$ cat config.mk
export PLATFORM = asap7
export DESIGN_NAME = instr_fetch_decode
export DESIGN_NICKNAME = d
export VERILOG_FILES = /design/src/rtl/instr_fetch_decode.sv
export SDC_FILE = /design/constraint.sdc
export NUM_CORES = 1
export LEC_CHECK = 0
export BUFFER_PORTS_ARGS = -buffer_cell BUFx4_ASAP7_75t_R
export CAP_MARGIN = 20
export CORE_MARGIN = 1.5
export CORE_UTILIZATION = 51
export CORNER = BC
export CTS_CLUSTER_DIAMETER = 10
export DETAILED_ROUTE_END_ITERATION = 7
export GPL_TIMING_DRIVEN = 0
export HOLD_SLACK_MARGIN = 12.0
export PLACE_DENSITY_LB_ADDON = 0.25
export SYNTH_ARGS = -nofsm -noshare
export SYNTH_HDL_FRONTEND = slang
export SYNTH_SLANG_ARGS = --single-unit
$ cat constraint.sdc
# times in ps, capacitances in fF
create_clock -name CLK -period 230 [get_ports CLK]
set_input_delay 11.5 -clock CLK [delete_from_list [all_inputs] [get_ports CLK]]
set_output_delay 11.5 -clock CLK [all_outputs]
set_load 1 [all_outputs]
$ cat src/rtl/instr_fetch_decode.sv
// instr_fetch_decode: fetch/decode control stage wrapped around the PC block.
// Fetches a 16-bit instruction at pc_count, latches it into IR, decodes it
// and then issues it to execute, halts, or pulses IncPC/LoadPC.
// It is the only source of the PC control inputs A, B, SelPC, IncPC and LoadPC.
//
// Optional build macro IFD_TIMEOUT_EN: enables a fetch watchdog. If no
// imem_valid arrives within TIMEOUT_CYC cycles of FETCH, the block enters
// HALT and sets the sticky fault flag. Without the macro, FETCH waits forever
// and fault is tied to 0.
//
// Handshakes: imem and execute use valid/ready semantics. A request (imem_req
// or ex_valid) stays high, with its payload stable, until the edge on which
// the partner's valid/ready is sampled high. That edge completes the
// transfer. A partner strobe seen while our side is low is ignored.
module instr_fetch_decode #(
  parameter int ADDR_W      = 8,
  parameter int OFS_W       = 4,
  parameter int TIMEOUT_CYC = 16
) (
  input  logic              CLK,
  input  logic              CLB,
  input  logic [ADDR_W-1:0] pc_count,
  output logic              imem_req,
  output logic [ADDR_W-1:0] imem_addr,
  input  logic              imem_valid,
  input  logic [15:0]       imem_data,
  output logic [ADDR_W-1:0] A,
  output logic [OFS_W-1:0]  B,
  output logic              SelPC,
  output logic              IncPC,
  output logic              LoadPC,
  input  logic              flag_z,
  output logic              ex_valid,
  input  logic              ex_ready,
  output logic [3:0]        ex_op,
  output logic [7:0]        ex_operand,
  input  logic              run,
  output logic              halted,
  output logic              fault
);

  typedef enum logic [2:0] {
    S_FETCH  = 3'd0,
    S_DECODE = 3'd1,
    S_ISSUE  = 3'd2,
    S_STEP   = 3'd3,
    S_BRANCH = 3'd4,
    S_HALT   = 3'd5
  } state_t;

  localparam logic [3:0] OP_NOP = 4'd0;
  localparam logic [3:0] OP_JMP = 4'd1;
  localparam logic [3:0] OP_JR  = 4'd2;
  localparam logic [3:0] OP_BZ  = 4'd3;
  localparam logic [3:0] OP_HLT = 4'd4;

  // state_q is the FSM state, kept under a stable name for hierarchical probes.
  state_t              state_q, state_d;
  logic [15:0]         ir_q;
  logic                ir_load;
  logic [ADDR_W-1:0]   a_q, a_d;
  logic [OFS_W-1:0]    b_q, b_d;
  logic                sel_q, sel_d;
  logic                fault_q, fault_d;
  logic [3:0]          opcode;

  assign opcode = ir_q[15:12];

`ifdef IFD_TIMEOUT_EN
  logic [4:0] wait_q;

  // Fetch wait counter: runs only in FETCH. Leaving FETCH clears it, so it starts at 0 on every entry.
  always_ff @(posedge CLK or negedge CLB) begin
    if (!CLB) begin
      wait_q <= '0;
    end else if (state_q != S_FETCH) begin
      wait_q <= '0;
    end else if (!imem_valid) begin
      wait_q <= wait_q + 5'd1;
    end
  end
`endif

  // State, instruction register and held PC-control registers.
  always_ff @(posedge CLK or negedge CLB) begin
    if (!CLB) begin
      state_q <= S_FETCH;
      ir_q    <= '0;
      a_q     <= '0;
      b_q     <= '0;
      sel_q   <= 1'b0;
      fault_q <= 1'b0;
    end else begin
      state_q <= state_d;
      a_q     <= a_d;
      b_q     <= b_d;
      sel_q   <= sel_d;
      fault_q <= fault_d;
      if (ir_load) begin
        ir_q <= imem_data;
      end
    end
  end

  // Next-state decode. Branch targets are captured in DECODE so they are stable through BRANCH.
  always_comb begin
    state_d = state_q;
    a_d     = a_q;
    b_d     = b_q;
    sel_d   = sel_q;
    fault_d = fault_q;
    ir_load = 1'b0;
    case (state_q)
      S_FETCH: begin
        if (imem_valid) begin
          ir_load = 1'b1;
          state_d = S_DECODE;
        end
`ifdef IFD_TIMEOUT_EN
        else if (wait_q == 5'(TIMEOUT_CYC - 1)) begin
          state_d = S_HALT;
          fault_d = 1'b1;
        end
`endif
      end
      S_DECODE: begin
        case (opcode)
          OP_NOP: state_d = S_STEP;
          OP_JMP: begin
            state_d = S_BRANCH;
            sel_d   = 1'b0;
            a_d     = ADDR_W'(ir_q[7:0]);
          end
          OP_JR: begin
            state_d = S_BRANCH;
            sel_d   = 1'b1;
            b_d     = OFS_W'(ir_q[11:8]);
          end
          OP_BZ: begin
            if (flag_z) begin
              state_d = S_BRANCH;
              sel_d   = 1'b0;
              a_d     = ADDR_W'(ir_q[7:0]);
            end else begin
              state_d = S_STEP;
            end
          end
          OP_HLT:  state_d = S_HALT;
          default: state_d = S_ISSUE;
        endcase
      end
      S_ISSUE: begin
        if (ex_ready) begin
          state_d = S_STEP;
        end
      end
      S_STEP:   state_d = S_FETCH;
      S_BRANCH: state_d = S_FETCH;
      S_HALT: begin
        if (run) begin
          state_d = S_STEP;
        end
      end
      default: state_d = S_FETCH;
    endcase
  end

  // Moore outputs. imem_req is also gated by CLB so that no request is seen while reset is held.
  always_comb begin
    imem_req   = (state_q == S_FETCH) && CLB;
    imem_addr  = imem_req ? pc_count : '0;
    IncPC      = (state_q == S_STEP);
    LoadPC     = (state_q == S_BRANCH);
    ex_valid   = (state_q == S_ISSUE);
    ex_op      = ex_valid ? ir_q[15:12] : 4'd0;
    ex_operand = ex_valid ? ir_q[7:0]   : 8'd0;
    halted     = (state_q == S_HALT);
    A          = a_q;
    B          = b_q;
    SelPC      = sel_q;
    fault      = fault_q;
  end

endmodule

==> qor.yml, run 1 <==
outcome: "completed"
power_density_nw_per_um2: 34700
die_w_um: 9.96
setup_viol: 0
synth_commonest_cells: "32 x DFFASRHQNx1, 28 x NOR2x1, 20 x INVx1, 18 x AO21x1, 15 x NAND2x1"
area_growth_pct: 53.5
nNetsFinal: 346
hp-class: "input port to flip-flop"
reg2reg_from: "state_q[0]"
grt_use_m2_pct: 13.4
synth_top_cell_by_area: "DFFASRHQNx1"
m4_usage_pct: 2.82
rsz0062_at_grt: "no"
cts.sinks: 32
ys_top_cells_by_area: "DFFASRHQNx1 49%, NOR2x1 9.9%, AO21x1 6.4%"
cts_setup_buffers: 0
clock_skew_ps: 2.94
synthCells: 172
critPathSlowestCell: "DFFASRHQNx1"
grtUsagem3_pct: 16.9
crit_path_start: "state_q[0]"
initial_core_util_pct: 53.0
whs_ps: 13.7
fmax_mhz: 4670
cp-end-kind: "primary output"
fin_setup_tns_ps: 0
ys_warn_count: 1
synth_ff_type: "DFFASRHQNx1"
insertion_delay_ps: 37
ir_drop_mv: 7.26
yosysUniqueCellTypes: 26
drc: 0
ant_nets: 0
required_ps: 219
portBuffers: 67
post-route-period-util_pct: 93.2
wl_m3_um: 315
grt_max_degree: 33
slew_violations: 0
cpPeakStageDelay_ps: 61
r2r_setup_slack_ps: 38
viasPerCell: 5.52
io-pin-count: 69
p_leak_nw: 20.1
syn-cell-area_sq_um: 24.7
cts_hold_buffers: 38
regToRegEndpoint: "A[6]"
firstDrtPassIters: 3
setup_ws_ps: 15.7
grt_pass1_vias: 2065
pre_cts_ws_ps: 41.6
num_rows: 25
dp.final_hpwl_um: 434
first_iter_violations: 27
grt.busiest_layer: "M3"
m2_length_um: 183
endpoint: "ex_op[1]"
grt-ovfl-total: 0
worstPathMaxFanout: 10
path_clk_slew_ps: 24
synth-seq-area-share_pct: 49.1
relSlewSlack_pct: 67.0
async_reset_ff_share_pct: 100
nFillCells: 224
reg2reg_depth: 4
cts_buffer_depth: 2
cts-root-buf: "BUFx2"
fp.dieArea_sq_um: 99.3
synth-seq-cells: 32
netlist.area_leader.share_pct: 49.1
routed_wl_um: 591
wl_per_cell_um: 1.61
h-tree-depth: 2
numCtsBuffers: 5
gp_routability_congestion: 0.538
worst_pin_slew_ps: 106
finalHoldViolations: 0
cap_viol_max_count: 0
coreArea_sq_um: 46.7
crit_type: "flip-flop to primary output"
drive_gt1_share_pct: 48.9
chipHeight_um: 9.96
track_usage_pct: 7.54
yosys.cell_count.top_type: "DFFASRHQNx1"
cts_tree: "built"
m4_length_um: 49
cts_resized: 0
route.vias.total: 2027
cp_cell_sequence: "NAND2x1, OR2x2, BUFx2, NOR2x1, BUFx4"
n_antenna_cell: 0
period_minus_slack_ps: 214
grt_pass1_wl_um: 950
avgSynthCellArea_sq_um: 0.144
start_kind: "flip-flop"
arrival_ps: 203
layout by cell type (no fill, tap or decap), drive strengths merged:
| cell type | netlist | layout |
|---|---|---|
| AND2 | 11 | 11 |
| AND3 | 9 | 9 |
| AND4 | 1 | 1 |
| AND5 | 2 | 2 |
| AO21 | 18 | 18 |
| AO22 | 1 | 1 |
| AO221 | 2 | 2 |
| AOI21 | 1 | 1 |
| BUF | 11 | 124 |
| DFFASRHQN | 32 | 32 |
| INV | 20 | 21 |
| NAND2 | 15 | 15 |
| NOR2 | 28 | 28 |
| OA21 | 12 | 12 |
| OA22 | 1 | 1 |
| OAI21 | 2 | 2 |
| OR2 | 2 | 2 |
| OR3 | 1 | 1 |
| OR4 | 1 | 1 |
| TIEHI | 1 | 32 |
| TIELO | 1 | 1 |
registers in the layout, summed over array words and instances (netlist names):
name	flops
A	8
SelPC	1
B	4
ir_q	16
state_q	3
routing by layer:
layer  share of wire (%)  vias to the layer above
M7                     0                        -
M6                     0                        0
M5                   7.3                        0
M4                   8.3                       55
M3                    53                      129
M2                    31                     1043
M1                     -                      800
worst min path at each step:
stage | start | endpoint | slack, ps | cells after the start
2_1_floorplan | CLB | A[0] | -5 | 0
3_3_place_gp | CLB | A[6] | 23 | 1
3_5_place_dp | CLB | A[5] | 23 | 1
4_1_cts | flag_z | SelPC | 12 | 4
5_1_grt | imem_data[6] | ir_q[6] | 13 | 4
6_report | imem_data[6] | ir_q[6] | 14 | 4
through the flow:
stage / instance area, sq um / total power [W] / cells / util (%)
2_1_floorplan: 26.1 / 0.000933 / 203 / -
3_3_place_gp: 34.4 / 0.00115 / 320 / 73.7
3_5_place_dp: 34.4 / 0.00116 / 320 / 73.7
4_1_cts: 37.9 / 0.00132 / 366 / 81.2
5_1_grt: 38.0 / 0.00136 / 367 / 81.4
6_report: 38.0 / 0.00132 / 367 / 81.4
worst max-delay path, delay by kind of cell, from the launching register on:
family	cells	cell delay [ps]
flip-flops	1	61
buffers and inverters	2	52
AND/OR/NAND/NOR	3	51
cell families (layout without fill, tap and decap cells):
| family | Yosys count | after routing | share of synthesized area [%] |
|---|---|---|---|
| simple gates | 70 | 70 | 27.8 |
| buf+inv | 31 | 145 | 7.72 |
| compound gates | 37 | 37 | 15.0 |
| other cells | 2 | 33 | 0.354 |
| flops | 32 | 32 | 49.1 |
power by group:
group / internal (W) / switching (W)
Clock: 0.0000663 / 0.0000725
Combinational: 0.000411 / 0.000315
Sequential: 0.000366 / 0.0000851
Total: 0.000843 / 0.000472
cell type report:
| cell class | instances | area [sq um] | area share, % |
|---|---|---|---|
| multi-input cells | 107 | 10.6 | 27.9 |
| clock buffers | 7 | 0.671 | 1.77 |
| repair buffers | 106 | 9.68 | 25.5 |
| clock inverters | 1 | 0.0729 | 0.192 |
| plain buffers | 11 | 1.04 | 2.73 |
| tie cells | 33 | 1.44 | 3.80 |
| flip-flops and latches | 32 | 12.1 | 32.0 |
| inverters | 20 | 0.875 | 2.30 |
| well taps | 50 | 1.46 | 3.84 |
Power figures use the tool's default switching activity.
==> run 2, diff against run 1 <==
--- a/config.mk
+++ b/config.mk
@@ -15,5 +15,7 @@
 export GPL_TIMING_DRIVEN = 0
 export HOLD_SLACK_MARGIN = 12.0
+export MAX_ROUTING_LAYER = M5
 export PLACE_DENSITY_LB_ADDON = 0.25
+export RECOVER_POWER = 25
 export SYNTH_ARGS = -nofsm -noshare
 export SYNTH_HDL_FRONTEND = slang
==> constraint.sdc (replaced) <==
# times in ps, capacitances in fF
create_clock -name CLK -period 230 [get_ports CLK]
set_input_delay 57.5 -clock CLK [delete_from_list [all_inputs] [get_ports CLK]]
set_output_delay 57.5 -clock CLK [all_outputs]
set_load 1 [all_outputs]
==> run 2 against run 1 <==
Worst setup slack worse by 22 ps. Highest routed layer unchanged. The flow now finishes with violations (setup timing). Critical path depth up 1. Power up 11%.
==> qor.yml, run 2 (same netlist as run 1, synthesis figures left out) <==
cts_buffer_depth: 2
cts-root-buf: "BUFx2"
period_minus_slack_ps: 237
post-place-cells: 320
finalPower_w: 0.00146
numCtsBuffers: 5
n_antenna_cell: 0
arrival_ps: 179
nNetsFinal: 317
chipHeight_um: 9.96
grt-ovfl-total: 0
crit_type: "flip-flop to primary output"
required_ps: 173
die_w_um: 9.96
grt_pass1_wl_um: 890
finalHoldViolations: 0
drive_gt1_share_pct: 47.9
outcome: "complete, but fails checks"
rsz0062_at_grt: "yes"
gp_routability_congestion: 0.551
worst-path-buf-inv: 3
cts_tree: "built"
start_kind: "flip-flop"
r2r_setup_slack_ps: 31
critPathSlowestCell: "DFFASRHQNx1"
cts.sinks: 32
reg2reg_depth: 7
relSlewSlack_pct: 80.6
fin_setup_tns_ps: -57.3
cp_cell_sequence: "BUFx6f, AND2x4, AND3x1, BUFx3, AND2x2, BUFx4f"
hp-class: "input port to async pin"
fmax_mhz: 4230
path_delay_family: "simple AND/OR/NAND/NOR gates"
routed_wl_um: 582
num_rows: 25
viasPerCell: 5.77
p_leak_nw: 22.4
route.vias.total: 1949
wl_m3_um: 320
worstPathMaxFanout: 5
insertion_delay_ps: 37
initial_core_util_pct: 53.0
coreArea_sq_um: 46.7
portBuffers: 67
track_usage_pct: 9.21
reg2reg_from: "state_q[1]"
slew_violations: 0
path_clk_slew_ps: 24
top_register: "ir_q"
wl_per_cell_um: 1.72
grt_max_degree: 34
drc: 0
setup_ws_ps: -6.64
ant_nets: 0
cap_viol_max_count: 0
cp-end-kind: "primary output"
worst_pin_slew_ps: 61.9
largest_register_ffs: 16
m4_length_um: 37
firstDrtPassIters: 3
post-route-period-util_pct: 103
instances_no_fill: 338
layout_common_cells: "46 x BUFx4, 32 x DFFASRHQNx1, 32 x TIEHIx1"
final_common_cell: "BUFx4"
area_growth_pct: 54.1
utilization_pct: 81.7
power_density_nw_per_um2: 38400
fp.dieArea_sq_um: 99.3
io-pin-count: 69
violations: "setup timing"
cpPeakStageDelay_ps: 46
setup_viol: 17
grt_pass1_vias: 1929
m2_length_um: 182
h-tree-depth: 2
dp.final_hpwl_um: 434
first_iter_violations: 33
clock_skew_ps: 3.18
ir_drop_mv: 8.02
regToRegEndpoint: "A[6]"
run 2: changes by cell type in the layout (fill, tap and decap cells not counted), sizes merged:
cell	before	now
BUF	124	95
run 2: how the worst max path moves through the flow:
stage,start,end,depth (start not counted)
after floorplan,state_q[1],imem_addr[0],4
after global placement,CLB,imem_addr[6],5
after detailed placement,CLB,imem_addr[6],5
after CTS,state_q[0],imem_addr[5],5
after global routing,state_q[2],imem_addr[3],6
final,state_q[2],imem_addr[1],6
run 2: where the power goes:
part	total (W)	switching, W	internal, W
combinational	0.000870	0.000373	0.000497
sequential	0.000452	0.0000865	0.000366
clock	0.000139	0.0000729	0.0000663
total	0.00146	0.000532	0.000930
run 2: cell type report:
type | instances | area [sq um]
plain buffers | 11 | 1.27
clock buffers | 7 | 0.671
clock inverters | 1 | 0.0729
fillers | 206 | 8.56
inverters | 20 | 0.919
multi-input cells | 107 | 11.6
flip-flops and latches | 32 | 12.1
well taps | 50 | 1.46
tie cells | 33 | 1.44
repair buffers | 77 | 8.57
run 2: per-layer routing:
metal,share of wire [%],up-vias,global-route usage [%]
M7,0,-,-
M4,6.4,53,2.20
M5,7.2,0,3.85
M6,0,0,-
M2,31,1042,13.1
M1,-,742,-
M3,55,112,15.2
run 2: stage by stage:
step / cell area, sq um / hold slack (ps) / setup slack [ps]
2_1_floorplan: 26.1 / 40.6 / 40.6
3_3_place_gp: 34.4 / 48.9 / -2.74
3_5_place_dp: 34.4 / 48.7 / -3.46
4_1_cts: 36.5 / 27.5 / -3.76
5_1_grt: 38.1 / 26.0 / -11.5
6_report: 38.1 / 25.9 / -6.64
run 2: timing repair:
item,in CTS,in global routing
gates cloned,2,0
setup buffers,5,3
endpoints found under the setup margin,20,20
pin swaps,9,1
resized for setup,27,37
hold buffers,0,0
==> run 3, diff against run 2 <==
CORE_MARGIN = 1.2   (was 1.5)
CTS_CLUSTER_DIAMETER = unset   (was 10)
==> run 3 against run 2 <==
The flow now finishes without violations. Hold slack got worse by 0.62 ps. Clock skew is 0.12 ps higher. Maximum frequency up 4.1%. Cell count down 0.89%. Die area decreased by 12%. Worst setup slack improved by 9.4 ps. Combinational power down 11%. Via count is 2.6% lower. Count of clock-buffer cells in the layout grew 1. Critical path depth shrank 1. Routed wire length is 12% lower. Non-clock buffer count decreased by 3. Largest cell class unchanged. Highest routed layer unchanged.
==> qor.yml, run 3 (same netlist as run 1, synthesis figures left out) <==
grt.busiest_layer: "M3"
area_growth_pct: 48.0
drc: 0
p_leak_nw: 20.3
firstDrtPassIters: 2
clock_skew_ps: 3.31
cap_viol_max_count: 0
slew_violations: 0
ant_nets: 0
switching_share_pct: 34.3
track_usage_pct: 9.87
power.combinational.fraction_pct: 55.3
viasPerCell: 5.67
insertion_delay_ps: 38
fp.dieArea_sq_um: 87.7
layout_common_cells: "49 x BUFx4, 32 x DFFASRHQNx1, 32 x TIEHIx1"
relSlewSlack_pct: 79.1
whs_ps: 25.3
grt-ovfl-total: 0
num_rows: 25
first_iter_violations: 25
route.vias.total: 1899
p_int_w: 0.000916
m4_usage_pct: 2.94
final_common_cell: "BUFx4"
chipHeight_um: 9.36
rsz0062_at_grt: "yes"
cts_tree: "built"
ir_drop_mv: 7.62
nFillCells: 249
post-route-period-util_pct: 98.8
worstPathMaxFanout: 5
path_clk_slew_ps: 21
drive_gt1_share_pct: 43.5
h-tree-depth: 2
seqPwrFrac_pct: 31.9
io-pin-count: 69
die_w_um: 9.36
gp_routability_congestion: 0.581
setup_viol: 0
largest_register_ffs: 16
cp-end-kind: "primary output"
n_antenna_cell: 0
grt_use_m2_pct: 14.7
wl_per_cell_um: 1.52
finalHoldViolations: 0
start_kind: "flip-flop"
period_minus_slack_ps: 227
cts_hold_buffers: 0
worst_pin_slew_ps: 66.8
instances_no_fill: 335
initial_core_util_pct: 53.0
fmax_mhz: 4400
nNetsFinal: 314
top_register: "ir_q"
grt_pass1_wl_um: 845
cts.sinks: 32
routed_wl_um: 510
p_clk_share_pct: 12.7
arrival_ps: 170
dp.final_hpwl_um: 408
required_ps: 173
hp-class: "input port to async pin"
cts_buffer_depth: 2
post-place-cells: 320
portBuffers: 67
outcome: "completed"
crit_type: "flip-flop to primary output"
grt_pass1_vias: 1916
grtUsagem3_pct: 15.5
utilization_pct: 78.4
coreArea_sq_um: 46.7
finalPower_w: 0.00139
switching_power_w: 0.000478
grt_max_degree: 34
numCtsBuffers: 5
cts-root-buf: "BUFx2"
power_density_nw_per_um2: 38100
run 3: cell types whose count changed in the layout (fill, tap and decap cells not counted), sizes merged:
cell  previous run  this run
INV             21        20
BUF             95        93
run 3: cell type report:
type                            count  area [sq um]  area share (%)
Inverter                           20         0.889            2.43
Buffer                             10          1.01            2.75
Clock buffer                        8          1.01            2.75
Sequential cell                    32          12.1            33.1
Tap cell                           50          1.46            3.98
Tie cell                           33          1.44            3.94
Multi-Input combinational cell    107          10.7            29.3
Timing Repair Buffer               75          7.95            21.7
run 3: critical path, stage by stage (launching register included):
cell,delay [ps]
DFFASRHQNx1,52
AND2x4,17
AND3x1,19
BUFx3,16
AND2x2,15
BUFx4f,12
run 3: power groups by stage:
stage / Combinational, W / Sequential [W] / Clock (W)
2_1_floorplan: 0.000485 / 0.000449 / 0
5_1_grt: 0.000810 / 0.000452 / 0.000184
3_5_place_dp: 0.000703 / 0.000458 / 0
4_1_cts: 0.000773 / 0.000443 / 0.000178
3_3_place_gp: 0.000693 / 0.000456 / 0
6_report: 0.000771 / 0.000445 / 0.000178
run 3: worst paths after layout:
path	depth (start not counted)	to	slack (ps)	start
worst min register to register	2	B[3]	47	ir_q[11]
worst max register to register	5	A[3]	46	state_q[1]
worst min-delay path	1	A[7]	25	CLB
min in group CLK	2	ir_q[3]	35	imem_data[3]
max in group asynchronous	1	SelPC	184	CLB
worst max-delay path	5	imem_addr[0]	3	state_q[2]
run 3: what timing repair did:
| item | 4_1_cts | 5_1_grt |
|---|---|---|
| pin swaps | 9 | 2 |
| setup buffers | 5 | 1 |
| gates resized for setup | 20 | 12 |
| cloned | 2 | 0 |
| setup endpoints to repair | 20 | 22 |
run 3: metrics by stage:
step | worst slack (ps) | TNS (ps) | area (sq um)
2_1_floorplan | 40.6 | 0 | 26.1
3_5_place_dp | -1.22 | -8.86 | 34.4
5_1_grt | -2.61 | -19.2 | 36.6
6_report | 2.76 | 0 | 36.6
4_1_cts | -1.72 | -11.6 | 36.4
3_3_place_gp | -1.36 | -10.1 | 34.4
run 3: metal layers:
layer | vias up | routed length [um]
M7 | - | 0
M4 | 62 | 50
M1 | 736 | -
M3 | 137 | 252
M2 | 964 | 164
M6 | 0 | 0
M5 | 0 | 43
